### src/rtl/uart_rx_controller.sv
// UART receive sequencer: synchronises rx_serial, frames start/data/stop bits using
// pulses from an external baud counter, and holds each byte on a valid/ready register.
module uart_rx_controller #(
  parameter int DATA_WIDTH  = 8,
  parameter int SYNC_STAGES = 2,
  parameter int IDX_WIDTH   = 4
) (
  input  logic                  clk,
  input  logic                  reset,
  input  logic                  rx_serial,
  input  logic                  baud_clock_half_cycle_edge,
  input  logic                  baud_clock_full_cycle_edge,
  input  logic                  all_bits_done,
  output logic                  reset_counters,
  output logic [DATA_WIDTH-1:0] rx_data,
  output logic                  rx_valid,
  input  logic                  rx_ready,
  output logic                  framing_error,
  output logic                  overrun_error
);

  typedef enum logic [1:0] {IDLE, START, DATA, STOP} state_t;

  state_t                state_q, state_d;
  logic [SYNC_STAGES-1:0] sync_q;
  logic                  rx_s, rx_prev_q, start_det;
  logic [DATA_WIDTH-1:0] shift_q, shift_d;
  logic [IDX_WIDTH-1:0]  idx_q, idx_d;
  logic                  deliver, frame_bad;
  logic                  unused_full_edge;

  // End-of-bit pulse is only of interest to debug/statistics logic outside this block.
  assign unused_full_edge = baud_clock_full_cycle_edge;

  assign rx_s           = sync_q[SYNC_STAGES-1];
  assign start_det      = rx_prev_q & ~rx_s;
  assign reset_counters = (state_q == IDLE);

  // NOTE: sequential state uses non-blocking assignments so every flop samples pre-edge values.
  always_ff @(posedge clk or posedge reset) begin
    if (reset) begin
      sync_q    <= '1;
      rx_prev_q <= 1'b1;
      state_q   <= IDLE;
      shift_q   <= '0;
      idx_q     <= '0;
    end else begin
      sync_q    <= {sync_q[SYNC_STAGES-2:0], rx_serial};
      rx_prev_q <= rx_s;
      state_q   <= state_d;
      shift_q   <= shift_d;
      idx_q     <= idx_d;
    end
  end

  // NOTE: every combinational output gets a default first, so no path can infer a latch.
  always_comb begin
    state_d   = state_q;
    shift_d   = shift_q;
    idx_d     = idx_q;
    deliver   = 1'b0;
    frame_bad = 1'b0;
    unique case (state_q)
      IDLE: if (start_det) state_d = START;
      START: begin
        if (all_bits_done) begin
          state_d   = IDLE;
          frame_bad = 1'b1;
        end else if (baud_clock_half_cycle_edge) begin
          state_d = rx_s ? IDLE : DATA;
          idx_d   = '0;
        end
      end
      DATA: begin
        if (all_bits_done) begin
          state_d   = IDLE;
          frame_bad = 1'b1;
        end else if (baud_clock_half_cycle_edge) begin
          shift_d = {rx_s, shift_q[DATA_WIDTH-1:1]};
          idx_d   = idx_q + IDX_WIDTH'(1);
          if (idx_q == IDX_WIDTH'(DATA_WIDTH - 1)) state_d = STOP;
        end
      end
      STOP: begin
        // Timeout beats a coincident mid-bit sample; leaving mid-stop-bit re-arms for the next start.
        if (all_bits_done) begin
          state_d   = IDLE;
          frame_bad = 1'b1;
        end else if (baud_clock_half_cycle_edge) begin
          state_d   = IDLE;
          deliver   = rx_s;
          frame_bad = ~rx_s;
        end
      end
      default: state_d = IDLE;
    endcase
  end

  // Holding register: the shift register holds exactly the data bits after the start bit, LSB first.
  always_ff @(posedge clk or posedge reset) begin
    if (reset) begin
      rx_data       <= '0;
      rx_valid      <= 1'b0;
      framing_error <= 1'b0;
      overrun_error <= 1'b0;
    end else begin
      framing_error <= frame_bad;
      overrun_error <= deliver & rx_valid & ~rx_ready;
      if (deliver && (!rx_valid || rx_ready)) begin
        rx_data  <= shift_q;
        rx_valid <= 1'b1;
      end else if (rx_valid && rx_ready) begin
        rx_valid <= 1'b0;
      end
    end
  end

endmodule

### config.mk
export PLATFORM = ihp-sg13g2
export DESIGN_NAME = uart_rx_controller
export DESIGN_NICKNAME = d
export VERILOG_FILES = /design/src/rtl/uart_rx_controller.sv
export SDC_FILE = /design/constraint.sdc
export NUM_CORES = 1
export LEC_CHECK = 0
export BUFFER_PORTS_ARGS = -buffer_cell sg13g2_buf_2
export CORE_MARGIN = 20
export CORE_UTILIZATION = 45
export CTS_BUF_LIST = sg13g2_buf_4 sg13g2_buf_8
export CTS_CLUSTER_SIZE = 7
export DETAILED_ROUTE_END_ITERATION = 12
export GPL_ROUTABILITY_DRIVEN = 0
export PLACE_DENSITY_LB_ADDON = 0.12
export SLEW_MARGIN = 20
export SYNTH_ARGS = -nofsm -noshare
export SYNTH_HDL_FRONTEND = slang
export SYNTH_SLANG_ARGS = --single-unit
### constraint.sdc
create_clock -name clk -period 0.9 [get_ports clk]
set_input_delay 0.045 -clock clk [delete_from_list [all_inputs] [get_ports clk]]
set_output_delay 0.045 -clock clk [all_outputs]
set_load 0.02 [all_outputs]
* Word-level counts from Yosys, hierarchy flattened
Cells that the tools add are included.
** Cells by class
- Add/subtract/negate cells :: 1
- Eq/ne operators :: 13
- Muxes and demuxes :: 24
- Bitwise gates (word level) :: 6
- Reductions and logical operators :: 11
** Operators by type and width (count)
- $mux 2 :: 9
- $mux 4 :: 4
- $ne 3x3->1 const B :: 4
- $reduce_and 5->1 :: 2
- $mux 1 :: 8
- $ne 2x2->1 const B :: 4
- $pmux 2 s4 :: 1
- $pmux 4 s2 :: 1
- $add 4x1->4 const B :: 1
- $eq 2x2->1 const B :: 2
- $eq 4x3->1 const B :: 1
- $reduce_bool 2->1 :: 2
- $and 1x1->1 :: 3
- $not 1->1 :: 3
- $reduce_and 3->1 :: 1
- $eq 2x1->1 const B :: 1
- $logic_and 1x1->1 :: 2
- $logic_not 2->1 :: 1
- $ne 2x1->1 const B :: 1
- $pmux 1 s2 :: 1
- $reduce_or 2->1 :: 1
- $logic_not 1->1 :: 1
- $logic_or 1x1->1 :: 1
** Word-level totals
- Register bits :: 28
- Input port bits :: 7
- Output and inout bits :: 12

* Depth between registers and ports, before layout
Gate-level depths: netlist of the first run.
- Word-level depth :: 5
- Depth in mapped cells :: 4

* Least setup slack after synthesis of the first run
No wires, ideal clock.
- Kind :: reg2reg
- Start point :: reg rx_valid
- End point :: reg rx_data[0]
- Arrival :: 0.894 ns
- Data required time :: 0.778 ns
- Slack :: -0.116 ns
- Cell stages (with the launch flop) :: 4
- Period minus slack after synthesis :: 1.016 ns
- Cell sequence :: dfrbpq_1 nor2b_1 nor4_2 mux2_1
** On the way
- Cells in the longest elaborated chain, start to end :: 3
** RTL lines
- from (decl) :: line 16 : output logic rx_valid,
- from (signal assigned) :: line 103 : rx_valid <= 1'b0;
- from (signal assigned) :: line 111 : rx_valid <= 1'b1;
- from (signal assigned) :: line 113 : rx_valid <= 1'b0;
- $logic_not 1->1 :: line 109 : if (deliver && (!rx_valid || rx_ready)) begin
- $logic_or 1x1->1 :: line 109
- $logic_and 1x1->1 :: line 109
- to (signal assigned) :: line 110 : rx_data <= shift_q;
- to (decl) :: line 15 : output logic [DATA_WIDTH-1:0] rx_data,
Every way passes these cells.
A chain may end at the register's enable or synchronous reset.

* Worst setup path in the final report of the first run
- Start point :: reg rx_valid
- End point :: reg rx_data[4]
The elaborated chain is that of the path after synthesis.

==> results of run 1 <==
-- path summary, 6_finish.rpt --
| path | depth (start not counted) | from | endpoint |
|---|---|---|---|
| min | 3 | all_bits_done | framing_error |
| min reg2reg | 0 | sync_q[0] | sync_q[1] |
| min in group asynchronous | 2 | reset | rx_valid |
| max | 4 | rx_valid | rx_data[4] |
| max reg2reg | 4 | rx_valid | rx_data[4] |
| max in group asynchronous | 3 | reset | rx_data[0] |
-- cells in the final DEF (no fill, tap or decap) --
master         instances
a21o_1                 1
a21oi_1                2
a22oi_1                1
and2_1                 2
and3_1                 1
buf_1                  6
buf_2                 21
buf_4                  6
buf_8                  2
dfrbpq_1              27
dfrbpq_2               1
dlygate4sd3_1          2
inv_1                  9
mux2_1                17
nand2_1                2
nand2b_1               2
nand2b_2               1
nand3_1                5
nand3b_1               4
nor2_1                 3
nor2_2                 1
nor2b_1                2
nor2b_2                1
nor3_1                 1
nor4_1                 1
nor4_2                 1
o21ai_1                8
or2_1                  1
or4_1                  2
-- flip-flops by register name, summed over array words and instances (netlist names) --
signal	flops
framing_error	1
state_q	2
sync_q	2
rx_valid	1
shift_q	8
rx_data	8
idx_q	4
rx_prev_q	1
overrun_error	1
-- repair_timing --
item | 4_1_cts | 5_1_grt
cloned | 0 | 0
setup endpoints to repair | 1 | 3
setup buffers | 0 | 0
resized for setup | 1 | 3
hold buffers | 2 | 0
hold endpoints to repair | 2 | 0
-- through the flow --
step	hold slack, ps	setup slack [ps]	TNS (ps)
6_report	39.5	67.0	0
5_1_grt	40.4	5.49	0
4_1_cts	29.4	36.4	0
3_5_place_dp	156	66.8	0
3_3_place_gp	156	73.0	0
2_1_floorplan	95.8	-76.1	-609
-- final cells by class --
cell class,count,share of cell area [%]
sequential,28,53.6
multi-input combinational,59,28.9
timing repair buffer,32,12.8
clock buffer,5,2.83
inverter,6,1.27
clock inverter,3,0.637
-- report_power, final --
group / internal (mW) / switching [mW] / total [mW]
logic: 0.0727 / 0.0766 / 0.149
clock network: 0.216 / 0.256 / 0.472
registers: 1.74 / 0.0335 / 1.78
-- worst register-to-register path: cells and delay by family, from the launching register on --
family,cells,stage delay (ps)
simple gates,2,240
buf+inv,1,130
flops,1,190
mux,1,160
-- routing by layer --
layer   vias up  wire length [microns]
Metal1      429                      -
Metal2      338                   1660
Metal4        0                     21
Metal3        5                   1450
Metal5        -                      0
-- Yosys cell counts --
cell type  instances  area share (%)
a21o_1             1            0.58
a21oi_1            2            0.83
a22oi_1            1            0.50
and2_1             2            0.83
and3_1             1            0.58
buf_1              2            0.67
buf_8              1             1.1
dfrbpq_1          28              63
inv_1              6             1.5
mux2_1            17              14
nand2_1            2            0.67
nand2b_1           2            0.83
nand2b_2           1            0.67
nand3_1            5             2.1
nand3b_1           4             2.3
nor2_1             3             1.0
nor2_2             1            0.50
nor2b_1            3             1.2
nor3_1             1            0.42
nor4_1             1            0.50
nor4_2             1             1.0
o21ai_1            8             3.3
or2_1              1            0.42
or4_1              2             1.3
-- kinds of logic after synthesis --
kind of cell / after synthesis / synth area share [%]
compound gates: 12 / 5.24
buf+inv: 9 / 3.25
flops: 28 / 62.9
mux: 17 / 14.2
simple gates: 30 / 14.4
==> metrics.md, run 1 <==
| Metric | Value |
|---|---|
| Status | `finished clean` |
| Final std cell area, no fill | `2560 sq um` |
| Cell variety after synth | `24` |
| Crit path DAT | `between 900 and 1000 ps` |
| Global Route Metal2 Usage | `under 10%` |
| Die area | `roughly 12000 sq um` |
| GR Util Metal4 | `0%` |
| Antenna Diode Count | `0` |
| Detailed-route DRC error count | `0` |
| Syn_area_per_cell | `~23 sq um` |
| Final clock skew | `~2.4 ps` |
| Hold WC Path Type | `in2reg` |
| Number of CTS-inserted buffers | `5` |
| Worst skew pair latency | `190 ps` |
| N_taps | `0` |
| DIE HEIGHT | `110 microns` |
| RSZ-0062 raised after global routing | `no` |
| Layout area overhead | `17.7%` |
| Total gr overflow | `0` |
| Routed vias/inst | `around 5.8` |
| Initial antenna violation count | `0` |
| Starting Density | `49.1%` |
| Tcrit/Tclk final | `about 93%` |
| Final Slew Violations | `0` |
| PwrDens | `roughly 930 nW/um^2` |
| CP max stage delay | `approximately 190 ps` |
| Largest net degree at the start of global routing | `9` |
| Synthesized cell area | `2180 sq um` |
| Utilization after layout | `57.7%` |
| Port bufs | `17` |
| Fmax | `~1200 MHz` |
| Tightest Pin Transition | `about 210 ps` |
| Seq/Total Area, Yosys | `between 60% and 70%` |
| Max H-tree Level | `2` |
| Grt Metal3 use | `approximately 6.4%` |
| Row Count | `17` |
| DR iter-0 viols | `29` |
| Antenna-violating nets left | `0` |
| Yosys synthesis warning count | `1` |
| R2R setup slack | `approximately 67 ps` |
| Via Count | `about 770` |
| Placed cells | `123` |
| # IOs | `19` |
| CTS tree | `built` |
| Fin cells | `about 130` |
| Crit-path max FO | `8` |
| Vias in the first global route | `approximately 850` |
| Setup Crit Path Kind | `reg2reg` |
| Delay-heaviest family, CP | `simple AND/OR/NAND/NOR gates` |
| Worst Path Buf+Inv | `1` |
| Core area | `4440 sq um` |
| Sequential Area | `about 1400 sq um` |
| DP HPWL | `between 2 and 2.5 mm` |
| Syn nets | `approximately 100` |
| Wire per inst | `approximately 24 microns` |
| Post-Route WL | `roughly 3.1 mm` |
| Fin crit period | `about 830 ps` |
| Multi-input logic area | `740 sq um` |
| All-layer global routing usage | `3.89%` |
| Slowest-stage cell, CP | `dfrbpq_2` |
| Tot Pwr | `roughly 2.4 mW` |
| Static Leakage | `between 100 and 150 nW` |
| Clk sinks | `28` |
| Crit-path cells | `nor2b_2, nor4_2, buf_8, mux2_1` |
| CTS clk-pin slew, worst paths | `about 50 ps` |
| Share of layout cells above drive strength 1 | `between 20% and 30%` |
| Critical Path RT | `980 ps` |
| Fin. Hold Viols | `0` |
| Post-layout nets | `139` |
| Mapped Cells | `96` |
| Clock buffer depth | `2` |
| Rel. slew slack | `91.7%` |
| DRT Pass-1 Iters | `4` |
| Placed Area | `about 2400 sq um` |
| Fill count | `roughly 240` |
| Global-route wire length before repair | `5.10 mm` |
| Crit path launch type | `register` |
| # setup viols final | `0` |
| Root Driver | `buf_4` |
| CP endpoint kind | `register` |
| GRT busiest layer | `Metal2` |
| MaxCap Viol Count | `0` |
| Synth Register Bits | `28` |
| Max-fanout violation count | `0` |
| Worst IR drop on VDD | `between 3 and 4 mV` |
| Die W | `about 110 microns` |
(Power assumes the default switching activity.)
==> run 2: changes to the inputs <==
- CORE_MARGIN: 20 -> 22
==> run 2 against run 1 <==
  * Via count is 1.7% lower
  * Cell count is 0.75% higher
  * Count of clock-buffer cells in the layout is the same
  * Clock skew up 2.3 ps
  * Sequential power about the same
  * Routed wire length up 0.58%
  * Setup slack gained 6.4 ps
  * Non-clock buffer count increased by 1
  * Total power fell by 0.40%
  * Maximum frequency grew 0.77%
  * Critical path type unchanged
==> metrics.md, run 2 (synthesized netlist as in run 1, its figures left out) <==
| Metric | Value |
|---|---|
| Status | `finished clean (unchanged)` |
| Final clock skew | `4.67 ps (was 2.40 ps)` |
| Rel. slew slack | `92.4% (was 91.7%)` |
| Core area | `4700 sq um (was 4440 sq um)` |
| Combinational Power Share | `6.1% (was 6.2%)` |
| Slowest-stage cell, CP | `dfrbpq_2 (unchanged)` |
| Tcrit/Tclk final | `91.8% (was 92.6%)` |
| Commonest non-fill, non-tap cells in the layout | `dfrbpq_1, buf_2, mux2_1, buf_1, inv_1 (was dfrbpq_1, buf_2, mux2_1, inv_1, o21ai_1)` |
| Antenna Diode Count | `0 (unchanged)` |
| RR Startpoint | `rx_valid (unchanged)` |
| Fill count | `264 (was 236)` |
| Die area | `12900 sq um (was 12000 sq um)` |
| RSZ-0062 raised after global routing | `no (unchanged)` |
| CP max stage delay | `190 ps (about the same)` |
| Multi-input logic area | `740 sq um (unchanged)` |
| Root Driver | `buf_4 (unchanged)` |
| Global-route wire length before repair | `5.10 mm (about the same)` |
| Sequential Area | `1370 sq um (unchanged)` |
| Number of CTS-inserted buffers | `5 (unchanged)` |
| Crit path DAT | `910 ps (about the same)` |
| DIE HEIGHT | `114 microns (was 110 microns)` |
| Int Pwr | `2.03 mW (about the same)` |
| Critical Path RT | `980 ps (about the same)` |
| DRT Pass-1 Iters | `4 (unchanged)` |
| Tightest Pin Transition | `191 ps (was 207 ps)` |
| Detailed-route DRC error count | `0 (unchanged)` |
| Max-fanout violation count | `0 (unchanged)` |
| Placed cells | `125 (was 123)` |
| CTS tree | `built (unchanged)` |
| Setup TNS Final | `0 ps (unchanged)` |
| All-layer global routing usage | `3.72% (was 3.89%)` |
| Crit path launch type | `register (unchanged)` |
| Worst IR drop on VDD | `10.5 mV (was 3.60 mV)` |
| Clock buffer depth | `2 (unchanged)` |
| N_taps | `0 (unchanged)` |
| Fin cells | `134 (was 133)` |
| Vias in the first global route | `848 (was 846)` |
| Clk sinks | `28 (unchanged)` |
| Hold WC Path Type | `in2reg (unchanged)` |
| Routed vias/inst | `5.66 (was 5.80)` |
| Static Leakage | `146 nW (was 131 nW)` |
| Wire per inst | `23.5 microns (about the same)` |
| Routed wl Metal4 | `3 microns (was 21 microns)` |
| Metal2 WL | `1.65 mm (was 1.66 mm)` |
| Fin. Hold Viols | `0 (unchanged)` |
| DP HPWL | `2.46 mm (was 2.30 mm)` |
| Fin crit period | `827 ps (was 833 ps)` |
| Fmax | `1210 MHz (was 1200 MHz)` |
| Post-Route WL | `3.15 mm (was 3.13 mm)` |
| Metal3 WL post-DR | `1.49 mm (was 1.45 mm)` |
| Port bufs | `17 (unchanged)` |
| Die W | `114 microns (was 110 microns)` |
| Delay-heaviest family, CP | `simple AND/OR/NAND/NOR gates (unchanged)` |
| Largest net degree at the start of global routing | `9 (unchanged)` |
| Via Count | `759 (was 772)` |
| Worst Path Buf+Inv | `1 (unchanged)` |
| PwrDens | `935 nW/um^2 (about the same)` |
| Biggest regs | `rx_data x8, shift_q x8, idx_q x4 (unchanged)` |
| Starting Density | `46.3% (was 49.1%)` |
| Hold Crit Start | `rx_ready (was all_bits_done)` |
| Clk pwr share | `19.5% (was 19.7%)` |
| Crit path from | `rx_valid (unchanged)` |
| CP endpoint kind | `register (unchanged)` |
| Switching Fraction | `15.1% (was 15.3%)` |
| Share of layout cells above drive strength 1 | `23.9% (was 25.6%)` |
| # IOs | `19 (unchanged)` |
| CTS clk-pin slew, worst paths | `50 ps (about the same)` |
| Row Count | `18 (was 17)` |
| Max H-tree Level | `2 (unchanged)` |
| Final Slew Violations | `0 (unchanged)` |
| Setup Crit Path Kind | `reg2reg (unchanged)` |
| Tot Pwr | `2.39 mW (was 2.40 mW)` |
| Crit-path cells | `nor2b_2, nor4_2, buf_8, mux2_1 (unchanged)` |
| Post-CTS Setup Bufs | `0 (unchanged)` |
| Antenna-violating nets left | `0 (unchanged)` |
| Layout area overhead | `17.2% (was 17.7%)` |
| Sequential power share | `74.4% (was 74.1%)` |
| Initial antenna violation count | `0 (unchanged)` |
| # setup viols final | `0 (unchanged)` |
| Post-layout nets | `140 (was 139)` |
| DR iter-0 viols | `19 (was 29)` |
| Leading cell type in the layout, fill and taps excluded | `dfrbpq_1 (unchanged)` |
| Worst skew pair latency | `190 ps (about the same)` |
| Hold_ws | `47.6 ps (was 39.5 ps)` |
| MaxCap Viol Count | `0 (unchanged)` |
| Psw | `361 uW (was 366 uW)` |
| Total gr overflow | `0 (unchanged)` |
| Crit-path max FO | `8 (unchanged)` |
==> run 2: changes by cell type in the layout (fill, tap and decap cells not counted) <==
cell           previous run  this run
buf_2                    21        20
buf_1                     6        10
dlygate4sd3_1             2         1
buf_4                     6         5
==> run 2: through the flow <==
stage                     worst slack (ps)  util (%)  cell area (sq um)
after CTS                             48.3      54.2               2550
after floorplan                      -76.1         -               2190
after global placement                76.6      52.0               2450
after detailed placement              59.1      52.0               2450
after global routing                  7.24      54.3               2550
final                                 73.4      54.3               2550
==> run 2: final timing paths <==
kind	depth (start not counted)	to	slack [ps]
max	4	rx_data[5]	70
min	3	overrun_error	50
max reg2reg	4	rx_data[5]	70
min reg2reg	0	sync_q[1]	200
max in group asynchronous	3	idx_q[1]	550
min in group asynchronous	2	shift_q[3]	150
==> run 2: power by group through the flow <==
stage	logic (mW)	registers, mW	clock network, mW
3_3_place_gp	0.139	1.80	0
5_1_grt	0.163	1.78	0.526
6_report	0.145	1.78	0.465
4_1_cts	0.147	1.78	0.484
2_1_floorplan	0.0954	1.79	0
3_5_place_dp	0.145	1.80	0
==> run 2: tightest hold or removal path, delay by kind of cell <==
family                 cells  cell delay [ps]
AND/OR/NAND/NOR            2              110
buffers and inverters      1               60
==> run 2: area by class of cell <==
cell class                 count  share of cell area [%]
clock inverter                 3                   0.640
clock buffer                   5                    2.84
multi-input combinational     59                    29.0
sequential                    28                    53.8
timing repair buffer          33                    12.4
inverter                       6                    1.28
==> run 2: routing by layer <==
layer	share of wire (%)	vias up	GRT usage, %
Metal5	0	-	0
Metal4	0.095	0	0
Metal1	-	429	-
Metal3	47	2	6.36
Metal2	52	328	8.83
==> run 2: repair_timing <==
action,4_1_cts,5_1_grt
setup endpoints to repair,0,3
hold buffers,1,0
gates resized for setup,0,1
endpoints found under the hold margin,1,0
==> run 3: changes to the inputs <==
- RECOVER_POWER: default -> 25
==> run 3 against run 2 <==
  * Count of clock-buffer cells in the layout is the same
  * Maximum frequency is essentially flat
  * First-iteration DRC count shrank 11%
  * Combinational power is essentially flat
  * Setup slack is essentially flat
  * Critical path depth is the same
  * Global-route usage is the same
  * Via count grew 0.53%
  * Clock skew is essentially flat
  * Sequential power is essentially flat
  * Sequential share of layout area is essentially flat
  * Core utilization is essentially flat
==> metrics.md, run 3 (synthesized netlist as in run 1, its figures left out) <==
| Metric | Value |
|---|---|
| Routed wl Metal4 | `3 microns (unchanged)` |
| Vias in the first global route | `848 (unchanged)` |
| Clk sinks | `28 (unchanged)` |
| Share of layout cells above drive strength 1 | `23.1% (was 23.9%)` |
| CTS clk-pin slew, worst paths | `50 ps (about the same)` |
| Crit path DAT | `910 ps (about the same)` |
| Slowest-stage cell, CP | `dfrbpq_2 (unchanged)` |
| Final std cell area, no fill | `2550 sq um (about the same)` |
| Antenna Diode Count | `0 (unchanged)` |
| Status | `finished clean (unchanged)` |
| Root Driver | `buf_4 (unchanged)` |
| Post-layout nets | `140 (unchanged)` |
| Die W | `114 microns (unchanged)` |
| Layout area overhead | `17.1% (was 17.2%)` |
| DRT Pass-1 Iters | `4 (unchanged)` |
| Delay-heaviest family, CP | `simple AND/OR/NAND/NOR gates (unchanged)` |
| R2R setup slack | `70 ps (about the same)` |
| Critical Path RT | `980 ps (about the same)` |
| Max H-tree Level | `2 (unchanged)` |
| Biggest regs | `rx_data x8, shift_q x8, idx_q x4 (unchanged)` |
| Commonest non-fill, non-tap cells in the layout | `dfrbpq_1, buf_2, mux2_1, buf_1, inv_1 (unchanged)` |
| Tot Pwr | `2.39 mW (about the same)` |
| Final Slew Violations | `0 (unchanged)` |
| Max-fanout violation count | `0 (unchanged)` |
| Initial antenna violation count | `0 (unchanged)` |
| # setup viols final | `0 (unchanged)` |
| Placed Area | `2450 sq um (unchanged)` |
| Largest net degree at the start of global routing | `9 (unchanged)` |
| Worst skew pair latency | `190 ps (about the same)` |
| Global-route wire length before repair | `5.10 mm (unchanged)` |
| # IOs | `19 (unchanged)` |
| DR iter-0 viols | `17 (was 19)` |
| N_taps | `0 (unchanged)` |
| CP max stage delay | `190 ps (about the same)` |
| Static Leakage | `146 nW (about the same)` |
| Fin. Hold Viols | `0 (unchanged)` |
| Worst IR drop on VDD | `10.5 mV (about the same)` |
| All-layer global routing usage | `3.72% (unchanged)` |
| Wire per inst | `23.6 microns (was 23.5 microns)` |
| Rel. slew slack | `92.4% (unchanged)` |
| CTS tree | `built (unchanged)` |
| Via Count | `763 (was 759)` |
| DIE HEIGHT | `114 microns (unchanged)` |
| Antenna-violating nets left | `0 (unchanged)` |
| Fill count | `265 (was 264)` |
| Hold WC Path Type | `in2reg (unchanged)` |
| Crit-path max FO | `8 (unchanged)` |
| Crit-path cells | `nor2b_2, nor4_2, buf_8, mux2_1 (unchanged)` |
| Die area | `12900 sq um (unchanged)` |
| Metal2 WL | `1.65 mm (about the same)` |
| CP endpoint kind | `register (unchanged)` |
| Worst Path Buf+Inv | `1 (unchanged)` |
| Clock buffer depth | `2 (unchanged)` |
| Final clock skew | `4.63 ps (was 4.67 ps)` |
| Leading cell type in the layout, fill and taps excluded | `dfrbpq_1 (unchanged)` |
| Tcrit/Tclk final | `91.9% (was 91.8%)` |
| Starting Density | `46.3% (unchanged)` |
| Tightest Pin Transition | `191 ps (unchanged)` |
| RSZ-0062 raised after global routing | `no (unchanged)` |
| Setup Crit Path Kind | `reg2reg (unchanged)` |
| Routed vias/inst | `5.69 (was 5.66)` |
| Post-Route WL | `3.16 mm (was 3.15 mm)` |
| Number of CTS-inserted buffers | `5 (unchanged)` |
| Fin crit period | `827 ps (about the same)` |
| PwrDens | `935 nW/um^2 (about the same)` |
| Fmax | `1210 MHz (about the same)` |
| Core area | `4700 sq um (unchanged)` |
| Total gr overflow | `0 (unchanged)` |
| Port bufs | `17 (unchanged)` |
| Detailed-route DRC error count | `0 (unchanged)` |
| Row Count | `18 (unchanged)` |
| MaxCap Viol Count | `0 (unchanged)` |
| DP HPWL | `2.46 mm (unchanged)` |
| Metal3 WL post-DR | `1.50 mm (was 1.49 mm)` |
| Crit path launch type | `register (unchanged)` |
## run 3: cell count changes in the layout (fill, tap and decap cells not counted)
| cell | delta |
|---|---|
| buf_2 | -1 |
| buf_1 | +1 |
## run 3: per-stage QoR
step | setup WS (ps) | cells | setup TNS, ps | utilization, % | hold slack [ps]
6_report | 73.3 | 134 | 0 | 54.2 | 47.6
5_1_grt | 7.24 | 134 | 0 | 54.2 | 45.2
4_1_cts | 48.3 | 134 | 0 | 54.2 | 47.0
3_5_place_dp | 59.1 | 125 | 0 | 52.0 | 157
3_3_place_gp | 76.6 | 125 | 0 | 52.0 | 154
2_1_floorplan | -76.1 | 96 | -609 | - | 95.8
## run 3: layout make-up
cell class	count	area, sq um	share of cell area (%)
inverters	6	32.7	1.28
clock inverters	3	16.3	0.640
multi-input cells	59	740	29.0
flip-flops and latches	28	1370	53.8
clock buffers	5	72.6	2.84
repair buffers	33	316	12.4
## run 3: timing repair
action | CTS | global route
gates resized for setup | 0 | 1
endpoints found under the setup margin | 0 | 3
setup buffers | 0 | 0
hold endpoints to repair | 1 | 0
hold buffers | 1 | 0
## run 3: worst min-delay path, delay by kind of cell
| family | cells | cell delay [ps] |
|---|---|---|
| simple gates | 2 | 110 |
| buf+inv | 1 | 60 |
## run 3: per-layer routing
metal | vias to the layer above | GRT usage (%) | share of wire (%)
Metal2 | 332 | 8.83 | 52
Metal5 | - | 0 | 0
Metal4 | 0 | 0 | 0.095
Metal1 | 429 | - | -
Metal3 | 2 | 6.36 | 48
## run 3: worst paths after layout
check | cells after the start | endpoint | startpoint
worst min-delay path | 3 | overrun_error | rx_ready
worst max-delay path | 4 | rx_data[5] | rx_valid
max in group asynchronous | 3 | framing_error | reset
worst max register to register | 4 | rx_data[5] | rx_valid
worst min register to register | 0 | sync_q[1] | sync_q[0]
min in group asynchronous | 2 | shift_q[3] | reset
## run 3: report_power, final
| part | internal [mW] | switching [mW] | total, mW |
|---|---|---|---|
| Sequential | 1.74 | 0.0347 | 1.78 |
| Combinational | 0.0678 | 0.0766 | 0.144 |
| Clock | 0.216 | 0.249 | 0.465 |
| Total | 2.03 | 0.361 | 2.39 |
